<file path="src/rtl/rect_filler_if.sv">
// Command and memory-port bundle for rect_filler.
// The slave side is the filler itself. The master side is whatever issues
// rectangles and owns the MIG address/write-data FIFOs.
interface rect_filler_if #(
    parameter int COORD_W = 10
);
    // Command handshake
    logic               valid;
    logic               ready;
    logic [23:0]        color;
    logic [COORD_W-1:0] x0;
    logic [COORD_W-1:0] y0;
    logic [COORD_W-1:0] x1;
    logic [COORD_W-1:0] y1;

    // MIG address FIFO
    logic               af_full;
    logic               af_wr_en;
    logic [30:0]        af_addr_din;

    // MIG write-data FIFO
    logic               wdf_full;
    logic               wdf_wr_en;
    logic [127:0]       wdf_din;
    logic [15:0]        wdf_mask_din;

    modport master (
        output valid, color, x0, y0, x1, y1, af_full, wdf_full,
        input  ready, af_wr_en, af_addr_din, wdf_wr_en, wdf_din, wdf_mask_din
    );

    modport slave (
        input  valid, color, x0, y0, x1, y1, af_full, wdf_full,
        output ready, af_wr_en, af_addr_din, wdf_wr_en, wdf_din, wdf_mask_din
    );
endinterface

</file>
<file path="src/rtl/rect_filler.sv">
// Rectangle filler: paints an axis-aligned, frame-clipped rectangle with one
// colour by writing 8-pixel blocks (one address push, two data words) to the
// DDR frame buffer. Byte masks protect pixels outside the rectangle in the
// partially covered blocks at the left and right edges.
module rect_filler #(
    parameter int          FRAME_W    = 800,
    parameter int          FRAME_H    = 600,
    parameter int          COORD_W    = 10,
    parameter logic [30:0] FB_BASE    = 31'h0010_0000,
    parameter int          LINE_SHIFT = 10
) (
    input  logic         clk,
    input  logic         rst,
    rect_filler_if.slave bus
);
    // One extra bit so that xb + 8 and y + 1 never wrap.
    localparam int CW = COORD_W + 1;
    typedef logic [CW-1:0] coord_t;

    localparam coord_t X_MAX = coord_t'(FRAME_W - 1);
    localparam coord_t Y_MAX = coord_t'(FRAME_H - 1);

    typedef enum logic [1:0] {IDLE, CHECK, ADDR, DATA1} state_t;

    state_t       state;
    logic         ready_q;
    logic [23:0]  color_q;
    coord_t       x0_q, y0_q, cx1_q, cy1_q;
    coord_t       xb_q, y_q;
    logic [30:0]  addr_q;
    logic [127:0] din_q;
    logic [15:0]  mask_q;   // mask of the word currently presented
    logic [15:0]  mask1_q;  // word-1 mask of the current block, staged

    logic         af_fire, wdf1_fire;
    coord_t       in_x1, in_y1, clip_x1, clip_y1;
    coord_t       xb_first, xb_last, nxt_xb, nxt_y;
    logic         last_in_row, last_blk, empty;
    logic [15:0]  nxt_mask0, nxt_mask1;
    logic [30:0]  nxt_addr;

    // Mask for four consecutive pixels starting at base: a pixel outside
    // [lo, hi] has all four of its bytes suppressed.
    function automatic logic [15:0] word_mask(coord_t base, coord_t lo, coord_t hi);
        logic [15:0] m;
        coord_t      px;
        m = '0;
        for (int k = 0; k < 4; k++) begin
            px = base + coord_t'(k);
            m[4*k +: 4] = {4{(px < lo) || (px > hi)}};
        end
        return m;
    endfunction

    // FIFO pushes are combinational so a push never costs a cycle of latency.
    assign af_fire   = (state == ADDR) && !bus.af_full && !bus.wdf_full;
    assign wdf1_fire = (state == DATA1) && !bus.wdf_full;

    assign bus.af_wr_en     = af_fire;
    assign bus.wdf_wr_en    = af_fire || wdf1_fire;
    assign bus.ready        = ready_q;
    assign bus.af_addr_din  = addr_q;
    assign bus.wdf_din      = din_q;
    assign bus.wdf_mask_din = mask_q;

    // Clip incoming corners and work out the block that will be issued next.
    always_comb begin
        // NOTE: every output of a combinational block gets a default first so no path can infer a latch.
        in_x1       = coord_t'(bus.x1);
        in_y1       = coord_t'(bus.y1);
        clip_x1     = (in_x1 > X_MAX) ? X_MAX : in_x1;
        clip_y1     = (in_y1 > Y_MAX) ? Y_MAX : in_y1;
        xb_first    = {x0_q[CW-1:3], 3'b000};
        xb_last     = {cx1_q[CW-1:3], 3'b000};
        last_in_row = (xb_q == xb_last);
        last_blk    = last_in_row && (y_q == cy1_q);
        empty       = (x0_q > cx1_q) || (y0_q > cy1_q);
        nxt_xb      = xb_q + coord_t'(8);
        nxt_y       = y_q;
        if (state == CHECK) begin
            nxt_xb = xb_first;
            nxt_y  = y0_q;
        end else if (last_in_row) begin
            nxt_xb = xb_first;
            nxt_y  = y_q + coord_t'(1);
        end
        nxt_addr  = FB_BASE + (31'(nxt_y) << LINE_SHIFT) + 31'(nxt_xb);
        nxt_mask0 = word_mask(nxt_xb, x0_q, cx1_q);
        nxt_mask1 = word_mask(nxt_xb + coord_t'(4), x0_q, cx1_q);
    end

    // Command FSM; output buses are registered and only change when a block
    // is loaded or word 0 is accepted, so they stay put while stalled.
    always_ff @(posedge clk) begin
        // NOTE: sequential state uses non-blocking assignments so every register samples pre-edge values.
        if (rst) begin
            state   <= IDLE;
            ready_q <= 1'b1;
            color_q <= '0;
            x0_q    <= '0;
            y0_q    <= '0;
            cx1_q   <= '0;
            cy1_q   <= '0;
            xb_q    <= '0;
            y_q     <= '0;
            addr_q  <= '0;
            din_q   <= '0;
            mask_q  <= '1;
            mask1_q <= '1;
        end else begin
            unique case (state)
                IDLE: begin
                    if (bus.valid) begin
                        color_q <= bus.color;
                        x0_q    <= coord_t'(bus.x0);
                        y0_q    <= coord_t'(bus.y0);
                        cx1_q   <= clip_x1;
                        cy1_q   <= clip_y1;
                        ready_q <= 1'b0;
                        state   <= CHECK;
                    end
                end
                CHECK: begin
                    if (empty) begin
                        ready_q <= 1'b1;
                        state   <= IDLE;
                    end else begin
                        xb_q    <= nxt_xb;
                        y_q     <= nxt_y;
                        addr_q  <= nxt_addr;
                        mask_q  <= nxt_mask0;
                        mask1_q <= nxt_mask1;
                        din_q   <= {4{8'h00, color_q}};
                        state   <= ADDR;
                    end
                end
                ADDR: begin
                    if (af_fire) begin
                        mask_q <= mask1_q;
                        state  <= DATA1;
                    end
                end
                DATA1: begin
                    if (wdf1_fire) begin
                        if (last_blk) begin
                            ready_q <= 1'b1;
                            state   <= IDLE;
                        end else begin
                            xb_q    <= nxt_xb;
                            y_q     <= nxt_y;
                            addr_q  <= nxt_addr;
                            mask_q  <= nxt_mask0;
                            mask1_q <= nxt_mask1;
                            state   <= ADDR;
                        end
                    end
                end
                default: state <= IDLE;
            endcase
        end
    end
endmodule
</file>
<file path="src/flat_wrapper.sv">
// flat-port wrapper written by rule: the top's interface ports become plain ports
module rect_filler_flat 
#(
    parameter int          FRAME_W    = 800,
    parameter int          FRAME_H    = 600,
    parameter int          COORD_W    = 10,
    parameter logic [30:0] FB_BASE    = 31'h0010_0000,
    parameter int          LINE_SHIFT = 10
)
  (clk, rst, bus_valid, bus_color, bus_x0, bus_y0, bus_x1, bus_y1, bus_af_full, bus_wdf_full, bus_ready, bus_af_wr_en, bus_af_addr_din, bus_wdf_wr_en, bus_wdf_din, bus_wdf_mask_din);
  rect_filler_if #(.COORD_W(COORD_W)) bus_i ();
  input  logic clk;
  input  logic rst;
  input wire logic [$bits(bus_i.valid)-1:0] bus_valid;
  input wire logic [$bits(bus_i.color)-1:0] bus_color;
  input wire logic [$bits(bus_i.x0)-1:0] bus_x0;
  input wire logic [$bits(bus_i.y0)-1:0] bus_y0;
  input wire logic [$bits(bus_i.x1)-1:0] bus_x1;
  input wire logic [$bits(bus_i.y1)-1:0] bus_y1;
  input wire logic [$bits(bus_i.af_full)-1:0] bus_af_full;
  input wire logic [$bits(bus_i.wdf_full)-1:0] bus_wdf_full;
  output wire logic [$bits(bus_i.ready)-1:0] bus_ready;
  output wire logic [$bits(bus_i.af_wr_en)-1:0] bus_af_wr_en;
  output wire logic [$bits(bus_i.af_addr_din)-1:0] bus_af_addr_din;
  output wire logic [$bits(bus_i.wdf_wr_en)-1:0] bus_wdf_wr_en;
  output wire logic [$bits(bus_i.wdf_din)-1:0] bus_wdf_din;
  output wire logic [$bits(bus_i.wdf_mask_din)-1:0] bus_wdf_mask_din;
  assign bus_i.valid = bus_valid;
  assign bus_i.color = bus_color;
  assign bus_i.x0 = bus_x0;
  assign bus_i.y0 = bus_y0;
  assign bus_i.x1 = bus_x1;
  assign bus_i.y1 = bus_y1;
  assign bus_i.af_full = bus_af_full;
  assign bus_i.wdf_full = bus_wdf_full;
  assign bus_ready = bus_i.ready;
  assign bus_af_wr_en = bus_i.af_wr_en;
  assign bus_af_addr_din = bus_i.af_addr_din;
  assign bus_wdf_wr_en = bus_i.wdf_wr_en;
  assign bus_wdf_din = bus_i.wdf_din;
  assign bus_wdf_mask_din = bus_i.wdf_mask_din;
  rect_filler #(.FRAME_W(FRAME_W), .FRAME_H(FRAME_H), .COORD_W(COORD_W), .FB_BASE(FB_BASE), .LINE_SHIFT(LINE_SHIFT)) u_core (.clk(clk), .rst(rst), .bus(bus_i));
endmodule
</file>
<file path="config.mk">
export PLATFORM = ihp-sg13g2
export DESIGN_NAME = rect_filler_flat
export DESIGN_NICKNAME = d
export VERILOG_FILES = /design/src/rtl/rect_filler_if.sv /design/src/rtl/rect_filler.sv /design/src/flat_wrapper.sv
export SDC_FILE = /design/constraint.sdc
export NUM_CORES = 1
export LEC_CHECK = 0
export BUFFER_PORTS_ARGS = -buffer_cell sg13g2_buf_2
export CAP_MARGIN = 0
export CORE_UTILIZATION = 64
export DETAILED_ROUTE_END_ITERATION = 10
export MAX_ROUTING_LAYER = Metal4
export PLACE_DENSITY = 0.9
export SYNTH_ARGS = -nofsm -noshare
export SYNTH_HDL_FRONTEND = slang
export SYNTH_SLANG_ARGS = --single-unit
export TNS_END_PERCENT = 1
</file>
<file path="constraint.sdc">
create_clock -name clk -period 3.15 [get_ports clk]
set_input_delay 0.315 -clock clk [delete_from_list [all_inputs] [get_ports clk]]
set_output_delay 0.315 -clock clk [all_outputs]
set_load 0.01 [all_outputs]
</file>
# == After elaboration in Yosys (flattened, before gate mapping) ==
# Index checks and enable logic that the tools add are counted.
# word_totals
out_inout_bits,178
ff_bits,250
elab_cells,121
input_bits,69
# classes
order_cmp,20
n_reduce_logical,26
eq_ne,12
n_mux,38
addsub,11
bitwise,1
# op_table
op,n
$mux W16,7
$mux W11,10
$mux W31,3
$gt A11 B11 Y1,8
$lt A11 B10 Y1,8
$pmux W31 S2,1
$pmux W16 S3,1
$add A11 B2 Y11 const B,4
$pmux W11 S2,2
$add A11 B1 Y11 const B,3
$pmux W16 S2,1
$add A31 B11 Y31,1
$add A21 B21 Y22 const A,1
$eq A11 B11 Y1,2
$gt A10 B11 Y1,2
$gt A10 B10 Y1 const B,2
$mux W10,2
$add A11 B3 Y11 const B,1
$add A11 B4 Y11 const B,1
$logic_or A1 B1 Y1,10
$mux W2,5
$reduce_and A5 Y1,2
$ne A2 B1 Y1 const B,4
$pmux W2 S4,1
other kinds (14),26

# == Depth between registers and ports, before layout ==
# Gate-level depths: netlist of run 1.
# logic_depth
ltp_word,10
mapped_depth,17
mapped_depth_nobuf,11

# == Worst setup path before layout of run 1 ==
# OpenSTA, ideal clock, no wires.
# synth_timing
path_kind,register -> register
from,register u_core.xb_q[1]
to,register u_core.addr_q[20] (netlist: u_core.bus.af_addr_din[20])
required_time_ps,3026
n_path_buf,2
arrival_ps,1881
slack_ps,1145
stages_incl_launch_ff,14
cell_sequence,dfrbpq_1 buf_8 nor4_2 nand4_1 buf_4 nor4_2 nand4_1 xnor2_1 a21o_1 nor4_2 nand3_1 xor2_1 nand2_2 a21oi_2
# synth_via
elab_chain_len,8
word_cells_on_any_way,15
cone_classes,add/sub: 3; eq/ne: 2; mux: 8; reduce/logical: 2
# synth_rtl
item,line_no,source
start: declaration,rect_filler.sv:29,"coord_t xb_q, y_q;"
start signal: assignment,rect_filler.sv:128,xb_q <= nxt_xb;
start signal: assignment,rect_filler.sv:149,xb_q <= nxt_xb;
$eq A11 B11 Y1,rect_filler.sv:75,last_in_row = (xb_q == xb_last);
$mux W11,rect_filler.sv:83,end else if (last_in_row) begin
$mux W11,rect_filler.sv:80,if (state == CHECK) begin
$add A21 B21 Y22,rect_filler.sv:87,nxt_addr = FB_BASE + (31'(nxt_y) << LINE_SHIFT) + 31'(nxt_xb);
$add A31 B11 Y31,rect_filler.sv:87,
$mux W31,rect_filler.sv:145,if (last_blk) begin
$mux W31,rect_filler.sv:144,if (wdf1_fire) begin
$pmux W31 S2,rect_filler.sv:111,unique case (state)
end signal: assignment,rect_filler.sv:130,addr_q <= nxt_addr;
end signal: assignment,rect_filler.sv:151,addr_q <= nxt_addr;
end: declaration,rect_filler.sv:30,logic [30:0] addr_q;
# Several ways; a longest one is shown, not always the timed one. The select of a mux whose other input is x is not followed.
# A chain may end at the register's enable or synchronous reset.

# == Worst setup path after layout of run 1 ==
# layout_timing
from,register u_core.xb_q[3]
to,register u_core.mask1_q[14]
# layout_via
elab_chain_len,10
word_cells_on_any_way,16
cone_classes,add/sub: 3; order compare: 2; eq/ne: 2; mux: 6; reduce/logical: 3
# layout_rtl
item,line_no,source
$add A11 B4 Y11 or $eq A11 B11 Y1 (tied branches),"rect_filler.sv:78, rect_filler.sv:75",
$mux W11,rect_filler.sv:83,
$mux W11,rect_filler.sv:80,
$add A11 B3 Y11,rect_filler.sv:89,"nxt_mask1 = word_mask(nxt_xb + coord_t'(4), x0_q, cx1_q);"
$add A11 B2 Y11,rect_filler.sv:49,px = base + coord_t'(k);
$lt A11 B10 Y1 or $gt A11 B11 Y1 (tied branches),rect_filler.sv:50,m[4*k +: 4] = {4{(px < lo) || (px > hi)}};
$logic_or A1 B1 Y1,rect_filler.sv:50,
$mux W16,rect_filler.sv:145,
$mux W16,rect_filler.sv:144,
$pmux W16 S2,rect_filler.sv:111,
end signal: assignment,rect_filler.sv:132,mask1_q <= nxt_mask1;
end signal: assignment,rect_filler.sv:153,mask1_q <= nxt_mask1;
end: declaration,rect_filler.sv:33,logic [15:0] mask1_q;
# Several ways; a longest one is shown, not always the timed one. The select of a mux whose other input is x is not followed.

==> impl_metrics.env, run 1 <==
export IMPL_power_density_nw_per_um2=234
export IMPL_period_needed_ns=2.85
export IMPL_synth_comb_area_leader="simple AND/OR/NAND/NOR gates"
export IMPL_critPathRequiredTime_ns=3.37
export IMPL_timing_setup_tns_ns=0
export IMPL_worst_slack_at_placement_ns=0.476
export IMPL_post_cts_setup_buffer_count=0
export IMPL_endpoint_kind="register"
export IMPL_post_syn_instances=1901
export IMPL_timing_hold_violations_final=0
export IMPL_final_max_slew_violation_count=0
export IMPL_floorplan_die_width_microns=223
export IMPL_fraction_of_the_mapped_netlist_area_in_compound_gates_pct=21.8
export IMPL_post_drt_via_cell_ratio=6.94
export IMPL_design_portCount=247
export IMPL_postLayoutSetupSlackWorst_ns=0.299
export IMPL_h_tree_depth=5
export IMPL_placed_cell_area_sq_um=24200
export IMPL_clock_path_buffers=3
export IMPL_synth_largest_area_cell="sg13g2_dfrbpq_1"
export IMPL_multi_input_area_sq_um=13000
export IMPL_insertedDiodeCount=0
export IMPL_cts_repair_resized=0
export IMPL_grt_setup_unrepaired="false"
export IMPL_path_max_fanout=8
export IMPL_start_kind="register"
export IMPL_crit_family="compound AO/OA/AOI/OAI gates"
export IMPL_min_delay_worst_type="in -> reg"
export IMPL_clk_pin_slew_worst_paths_ns=0.03
export IMPL_insertion_delay_ns=0.38
export IMPL_detailed_route_via_count=14900
export IMPL_drv_fanout=1
export IMPL_numPlacedInstances=2088
export IMPL_grt_max_degree=17
export IMPL_synth_simple_gate_area_share_pct=28.0
export IMPL_layout_area_seq_sq_um=6520
export IMPL_dp_hpwl_microns=48200
export IMPL_syn_mean_instance_area_sq_um=12.0
export IMPL_port_buffer_count=205
export IMPL_floorplan_die_height_microns=223
export IMPL_grt_overflow=0
export IMPL_number_of_different_library_cells_in_the_post_synthesis_netlist=35
export IMPL_detailedRoute_firstPassIterationCount=5
export IMPL_design_power_total_mw=6.00
export IMPL_gp_congestion=0.783
export IMPL_initial_core_util_pct=65.2
export IMPL_grt_pass1_vias=14000
export IMPL_ctsHoldBuffers=0
export IMPL_postRouteAntennaNets=0
export IMPL_drive_gt1_share_pct=12.4
export IMPL_failed_checks="max-fanout violations"
export IMPL_finalClockSkew_ns=0.0250
export IMPL_achievable_frequency_mhz=351
export IMPL_tightest_slew_ns=0.541
export IMPL_parity_gate_share_of_the_synthesized_area_counting_xor_and_xnor_cells_pct=6.00
export IMPL_synth_seq_area_share_pct=28.7
export IMPL_nNetsFinal=2208
export IMPL_syn_area_sq_um=22700
export IMPL_p_leak_nw=738
export IMPL_period_share_pct=90.5
export IMPL_instances_no_fill=2142
export IMPL_cts_tree="done"
export IMPL_std_cell_rows=49
export IMPL_finalSetupViolations=0
export IMPL_cp_slowest_stage_delay_ns=0.51
export IMPL_clock_sink_count=133
export IMPL_vdd_drop_max_mv=6.42
export IMPL_timing_setup_critical_path_class="reg -> reg"
export IMPL_result_of_the_run="finished with violations"
export IMPL_areaGrowthSynthToFinish_pct=13.0
export IMPL_die_area_sq_um=49900
export IMPL_cp_slowest_cell="sg13g2_a21oi_1"
export IMPL_critPathArrivalTime_ns=3.07
export IMPL_cp_cell_sequence="buf_1 > buf_1 > nor2b_1 > or2_1 > a221oi_1 > a21oi_1 > xnor2_1 > o21ai_1 > a221oi_1 > a21oi_1 > o21ai_1 > nand4_1"
export IMPL_clock_tree_root_cell="sg13g2_buf_8"
export IMPL_post_route_drc_count=0
export IMPL_finalWirelength_microns=65000
export IMPL_largest_cells_by_area_after_synthesis="sg13g2_dfrbpq_1 29%, sg13g2_buf_1 9.5%, sg13g2_nand2_1 9.0%"
export IMPL_drv_max_cap_violation_count=0
export IMPL_routedWlPerCell_microns=30.3
export IMPL_max_slew_margin_pct=78.4
export IMPL_synth_top_area_share_pct=28.7
export IMPL_globalRouteTotalUtil_pct=23.3
export IMPL_fillerInstances=1555
export IMPL_number_of_antenna_violations_at_the_first_check_in_global_routing=0
export IMPL_synth_area_mux_share_pct=1.44
export IMPL_tritoncts_buffer_count=49
export IMPL_postSynthRegisterBits=133
export IMPL_first_pass_grt_wire_length_microns=100000
export IMPL_floorplan_core_area_sq_um=34900
export IMPL_num_tap_cells=0
export IMPL_drtIter0Drc=1688
export IMPL_final_area_sq_um=25700
export IMPL_ys_warnings_count=1
export IMPL_path_buf_inv=2
layout make-up:
| class | count | share of cell area (%) |
|---|---|---|
| Tie cell | 174 | 4.92 |
| Clock inverter | 5 | 0.106 |
| Clock buffer | 49 | 5.85 |
| Inverter | 53 | 1.12 |
| Sequential cell | 133 | 25.4 |
| Timing Repair Buffer | 375 | 12.0 |
| Multi-Input combinational cell | 1353 | 50.6 |
where the power goes:
group	internal (mW)	switching, mW
clock network	1.51	0.679
registers	2.40	0.0655
logic	0.464	0.886
total	4.37	1.63
per-stage QoR:
stage | hold WS, ns | util (%)
after CTS | 0.0776 | 73.7
after detailed placement | 0.286 | 69.3
after floorplan | 0.273 | -
after global placement | 0.277 | 69.3
after global routing | 0.0620 | 73.7
final | 0.112 | 73.7
path summary, 6_finish.rpt:
path	endpoint	startpoint	cells after the start	slack, ns
min reg2reg	u_core.bus.wdf_din[106]	u_core.color_q[10]	2	0.30
max reg2reg	u_core.mask1_q[14]	u_core.xb_q[3]	12	0.30
min	u_core.color_q[11]	bus_color[11]	3	0.11
max	u_core.mask1_q[14]	u_core.xb_q[3]	12	0.30
worst register-to-register path, delay by kind of cell, from the launching register on:
kind,cells,stage delay (ns)
AO/OA/AOI/OAI,6,1.28
AND/OR/NAND/NOR,3,0.55
flip-flops,1,0.21
buffers and inverters,2,0.44
XOR/XNOR,1,0.21
sequential cells by signal, summed over array words and instances (netlist names):
| name | flops |
|---|---|
| u_core.bus.wdf_din | 24 |
| u_core.color_q | 24 |
| u_core.bus.af_addr_din | 12 |
| u_core.xb_q | 11 |
| u_core.y_q | 11 |
| u_core.cx1_q | 10 |
| u_core.cy1_q | 10 |
| u_core.x0_q | 10 |
| u_core.y0_q | 10 |
| u_core.bus.wdf_mask_din | 4 |
| u_core.mask1_q | 4 |
| u_core.state | 2 |
| u_core.bus.ready | 1 |
layer usage:
| metal | vias up | track usage, % | wire length (microns) |
|---|---|---|---|
| Metal2 | 6848 | 41.9 | 28500 |
| Metal3 | 1301 | 25.0 | 28200 |
| Metal1 | 6712 | - | - |
| Metal4 | 0 | 2.45 | 8250 |
| Metal5 | - | - | 0 |
cell families after synthesis:
group / count (synthesis)
flops: 133
xor+xnor: 94
buf+inv: 413
simple gates: 752
mux: 18
compound gates: 489
other cells: 2
Yosys cell counts, drive strengths merged:
cell / number
nor4: 26
nand2b: 50
or2: 23
mux2: 18
or4: 2
and3: 16
and2: 17
nor3: 54
and4: 6
buf: 360
a22oi: 38
tielo: 1
or3: 4
dfrbpq: 133
a221oi: 51
nand4: 34
a21o: 40
nand2: 284
nand3b: 8
nand3: 65
a21oi: 211
tiehi: 1
nor2b: 27
o21ai: 149
xnor2: 71
nor2: 136
inv: 53
xor2: 23
placed cells by master, fill, tap and decap left out, types with 38 or more instances in the layout:
cell type / netlist / final
sg13g2_xnor2_1: 71 / 71
sg13g2_a22oi_1: 38 / 38
sg13g2_inv_1: 53 / 58
sg13g2_dfrbpq_1: 133 / 133
sg13g2_nor3_1: 54 / 54
sg13g2_a21o_1: 40 / 40
sg13g2_tiehi: 1 / 133
sg13g2_o21ai_1: 149 / 149
sg13g2_a221oi_1: 51 / 51
sg13g2_nand2b_1: 50 / 50
sg13g2_tielo: 1 / 41
sg13g2_buf_2: 36 / 206
sg13g2_nor2_1: 134 / 134
sg13g2_nand3_1: 65 / 65
sg13g2_nand2_1: 283 / 283
sg13g2_buf_1: 297 / 169
sg13g2_a21oi_1: 207 / 207
No activity file was read; power rests on OpenSTA's default activity.
==> run 2: changes to the inputs <==
--- a/config.mk
+++ b/config.mk
@@ -7,10 +7,12 @@
 export LEC_CHECK = 0
 export BUFFER_PORTS_ARGS = -buffer_cell sg13g2_buf_2
 export CAP_MARGIN = 0
-export CORE_UTILIZATION = 64
+export CELL_PAD_IN_SITES_DETAIL_PLACEMENT = 0
+export CELL_PAD_IN_SITES_GLOBAL_PLACEMENT = 2
+export CORE_UTILIZATION = 38
 export DETAILED_ROUTE_END_ITERATION = 10
 export MAX_ROUTING_LAYER = Metal4
-export PLACE_DENSITY = 0.9
+export PLACE_DENSITY_LB_ADDON = 0.1
 export SYNTH_ARGS = -nofsm -noshare
 export SYNTH_HDL_FRONTEND = slang
 export SYNTH_SLANG_ARGS = --single-unit
==> impl_metrics.env, run 2 (synthesis gave the netlist of run 1 again) <==
export IMPL_result_of_the_run="finished with violations"
export IMPL_failed_checks="max-fanout violations"
export IMPL_final_max_slew_violation_count=0
export IMPL_timing_setup_tns_ns=0
export IMPL_post_cts_setup_buffer_count=0
export IMPL_initial_core_util_pct=38.5
export IMPL_timing_hold_violations_final=0
export IMPL_min_delay_worst_type="in -> reg"
export IMPL_endpoint_kind="register"
export IMPL_cts_repair_resized=0
export IMPL_grt_setup_unrepaired="false"
export IMPL_design_portCount=247
export IMPL_max_slew_margin_pct=80.5
export IMPL_metal2_length_microns=33900
export IMPL_dp_hpwl_microns=56200
export IMPL_timing_setup_critical_path_class="reg -> reg"
export IMPL_std_cell_rows=64
export IMPL_insertedDiodeCount=0
export IMPL_ctsHoldBuffers=0
export IMPL_post_drt_via_cell_ratio=6.23
export IMPL_areaGrowthSynthToFinish_pct=13.5
export IMPL_tritoncts_buffer_count=49
export IMPL_insertion_delay_ns=0.38
export IMPL_critPathArrivalTime_ns=3.01
export IMPL_detailroute_wirelength_metal4_microns=3460
export IMPL_floorplan_die_height_microns=280
export IMPL_vdd_drop_max_mv=5.37
export IMPL_num_tap_cells=0
export IMPL_finalSetupViolations=0
export IMPL_clock_path_buffers=3
export IMPL_grt_max_degree=17
export IMPL_period_share_pct=87.8
export IMPL_final_core_util_pct=43.7
export IMPL_detailed_route_via_count=13400
export IMPL_grt_overflow=0
export IMPL_number_of_antenna_violations_at_the_first_check_in_global_routing=0
export IMPL_period_needed_ns=2.77
export IMPL_clk_pin_slew_worst_paths_ns=0.03
export IMPL_nNetsFinal=2222
export IMPL_dr_wl_metal3_microns=30800
export IMPL_power_density_nw_per_um2=232
export IMPL_start_kind="register"
export IMPL_floorplan_core_area_sq_um=59100
export IMPL_first_pass_grt_wire_length_microns=101000
export IMPL_setup_slack_reg_to_reg_ns=0.38
export IMPL_port_buffer_count=205
export IMPL_drtIter0Drc=829
export IMPL_achievable_frequency_mhz=362
export IMPL_post_route_drc_count=0
export IMPL_critPathRequiredTime_ns=3.39
export IMPL_grt_pass1_vias=13600
export IMPL_most_common_layout_cells="283 x sg13g2_nand2_1, 210 x sg13g2_buf_2, 207 x sg13g2_a21oi_1"
export IMPL_tightest_slew_ns=0.490
export IMPL_postRouteAntennaNets=0
export IMPL_p_leak_nw=2150
export IMPL_globalRouteTotalUtil_pct=15.6
export IMPL_finalWirelength_microns=68100
export IMPL_top_signal_layer_used="Metal4"
export IMPL_path_max_fanout=8
export IMPL_routedWlPerCell_microns=31.6
export IMPL_drv_fanout=1
export IMPL_drive_gt1_share_pct=12.5
export IMPL_finalClockSkew_ns=0.00786
export IMPL_clock_tree_root_cell="sg13g2_buf_8"
export IMPL_cts_tree="done"
export IMPL_h_tree_depth=5
export IMPL_die_area_sq_um=78200
export IMPL_detailedRoute_firstPassIterationCount=5
export IMPL_clock_sink_count=133
export IMPL_drv_max_cap_violation_count=0
export IMPL_gp_congestion=0.720
export IMPL_final_common_cell="sg13g2_nand2_1"
export IMPL_floorplan_die_width_microns=280
[run 2: cell types whose count changed in the layout (fill, tap and decap cells not counted)]
cell / delta
sg13g2_buf_1: +10
sg13g2_buf_2: +4
[run 2: layer usage]
layer | up-vias | GRT usage, %
Metal1 | 6737 | -
Metal2 | 6260 | 27.3
Metal3 | 435 | 18.3
Metal4 | 0 | 0.462
Metal5 | - | -
[run 2: power by group]
group,total (mW),internal (mW),switching (mW)
logic,1.36,0.470,0.885
registers,2.46,2.40,0.0610
clock network,2.16,1.51,0.653
total,5.98,4.38,1.60
[run 2: area by class of cell]
class	instances	area, sq um
Clock inverter	5	27.2
Fill cell	3901	33300
Sequential cell	133	6520
Tie cell	174	1260
Timing Repair Buffer	389	3200
Multi-Input combinational cell	1353	13000
Clock buffer	49	1500
Inverter	53	288
[run 2: worst paths after layout]
path	start	end	depth (start not counted)
min	bus_color[8]	u_core.color_q[8]	3
max reg2reg	u_core.state[0]	u_core.bus.wdf_mask_din[7]	12
min reg2reg	u_core.color_q[19]	u_core.bus.wdf_din[115]	2
max	u_core.state[0]	u_core.bus.wdf_mask_din[7]	12
[run 2: stage by stage]
stage / power, mW / hold WS (ns) / instances / setup WS (ns) / cell area [sq um]
after global placement: 3.81 / 0.277 / 2101 / 0.443 / 24300
after CTS: 6.00 / 0.0710 / 2156 / 0.447 / 25800
final: 5.98 / 0.110 / 2156 / 0.385 / 25800
after global routing: 6.25 / 0.0673 / 2156 / 0.200 / 25800
after detailed placement: 3.81 / 0.283 / 2102 / 0.448 / 24300
after floorplan: 3.44 / 0.273 / 2073 / 1.14 / 24000
[run 2: worst max-delay path: stages (launching register included)]
cell	delay, ns
sg13g2_dfrbpq_1	0.27
sg13g2_nor2b_1	0.38
sg13g2_buf_1	0.27
sg13g2_nor2_1	0.23
sg13g2_a221oi_1	0.33
sg13g2_a21o_1	0.23
sg13g2_nand4_1	0.16
sg13g2_a22oi_1	0.17
sg13g2_o21ai_1	0.14
sg13g2_nand3_1	0.08
sg13g2_nand4_1	0.18
sg13g2_o21ai_1	0.08
sg13g2_nand4_1	0.11
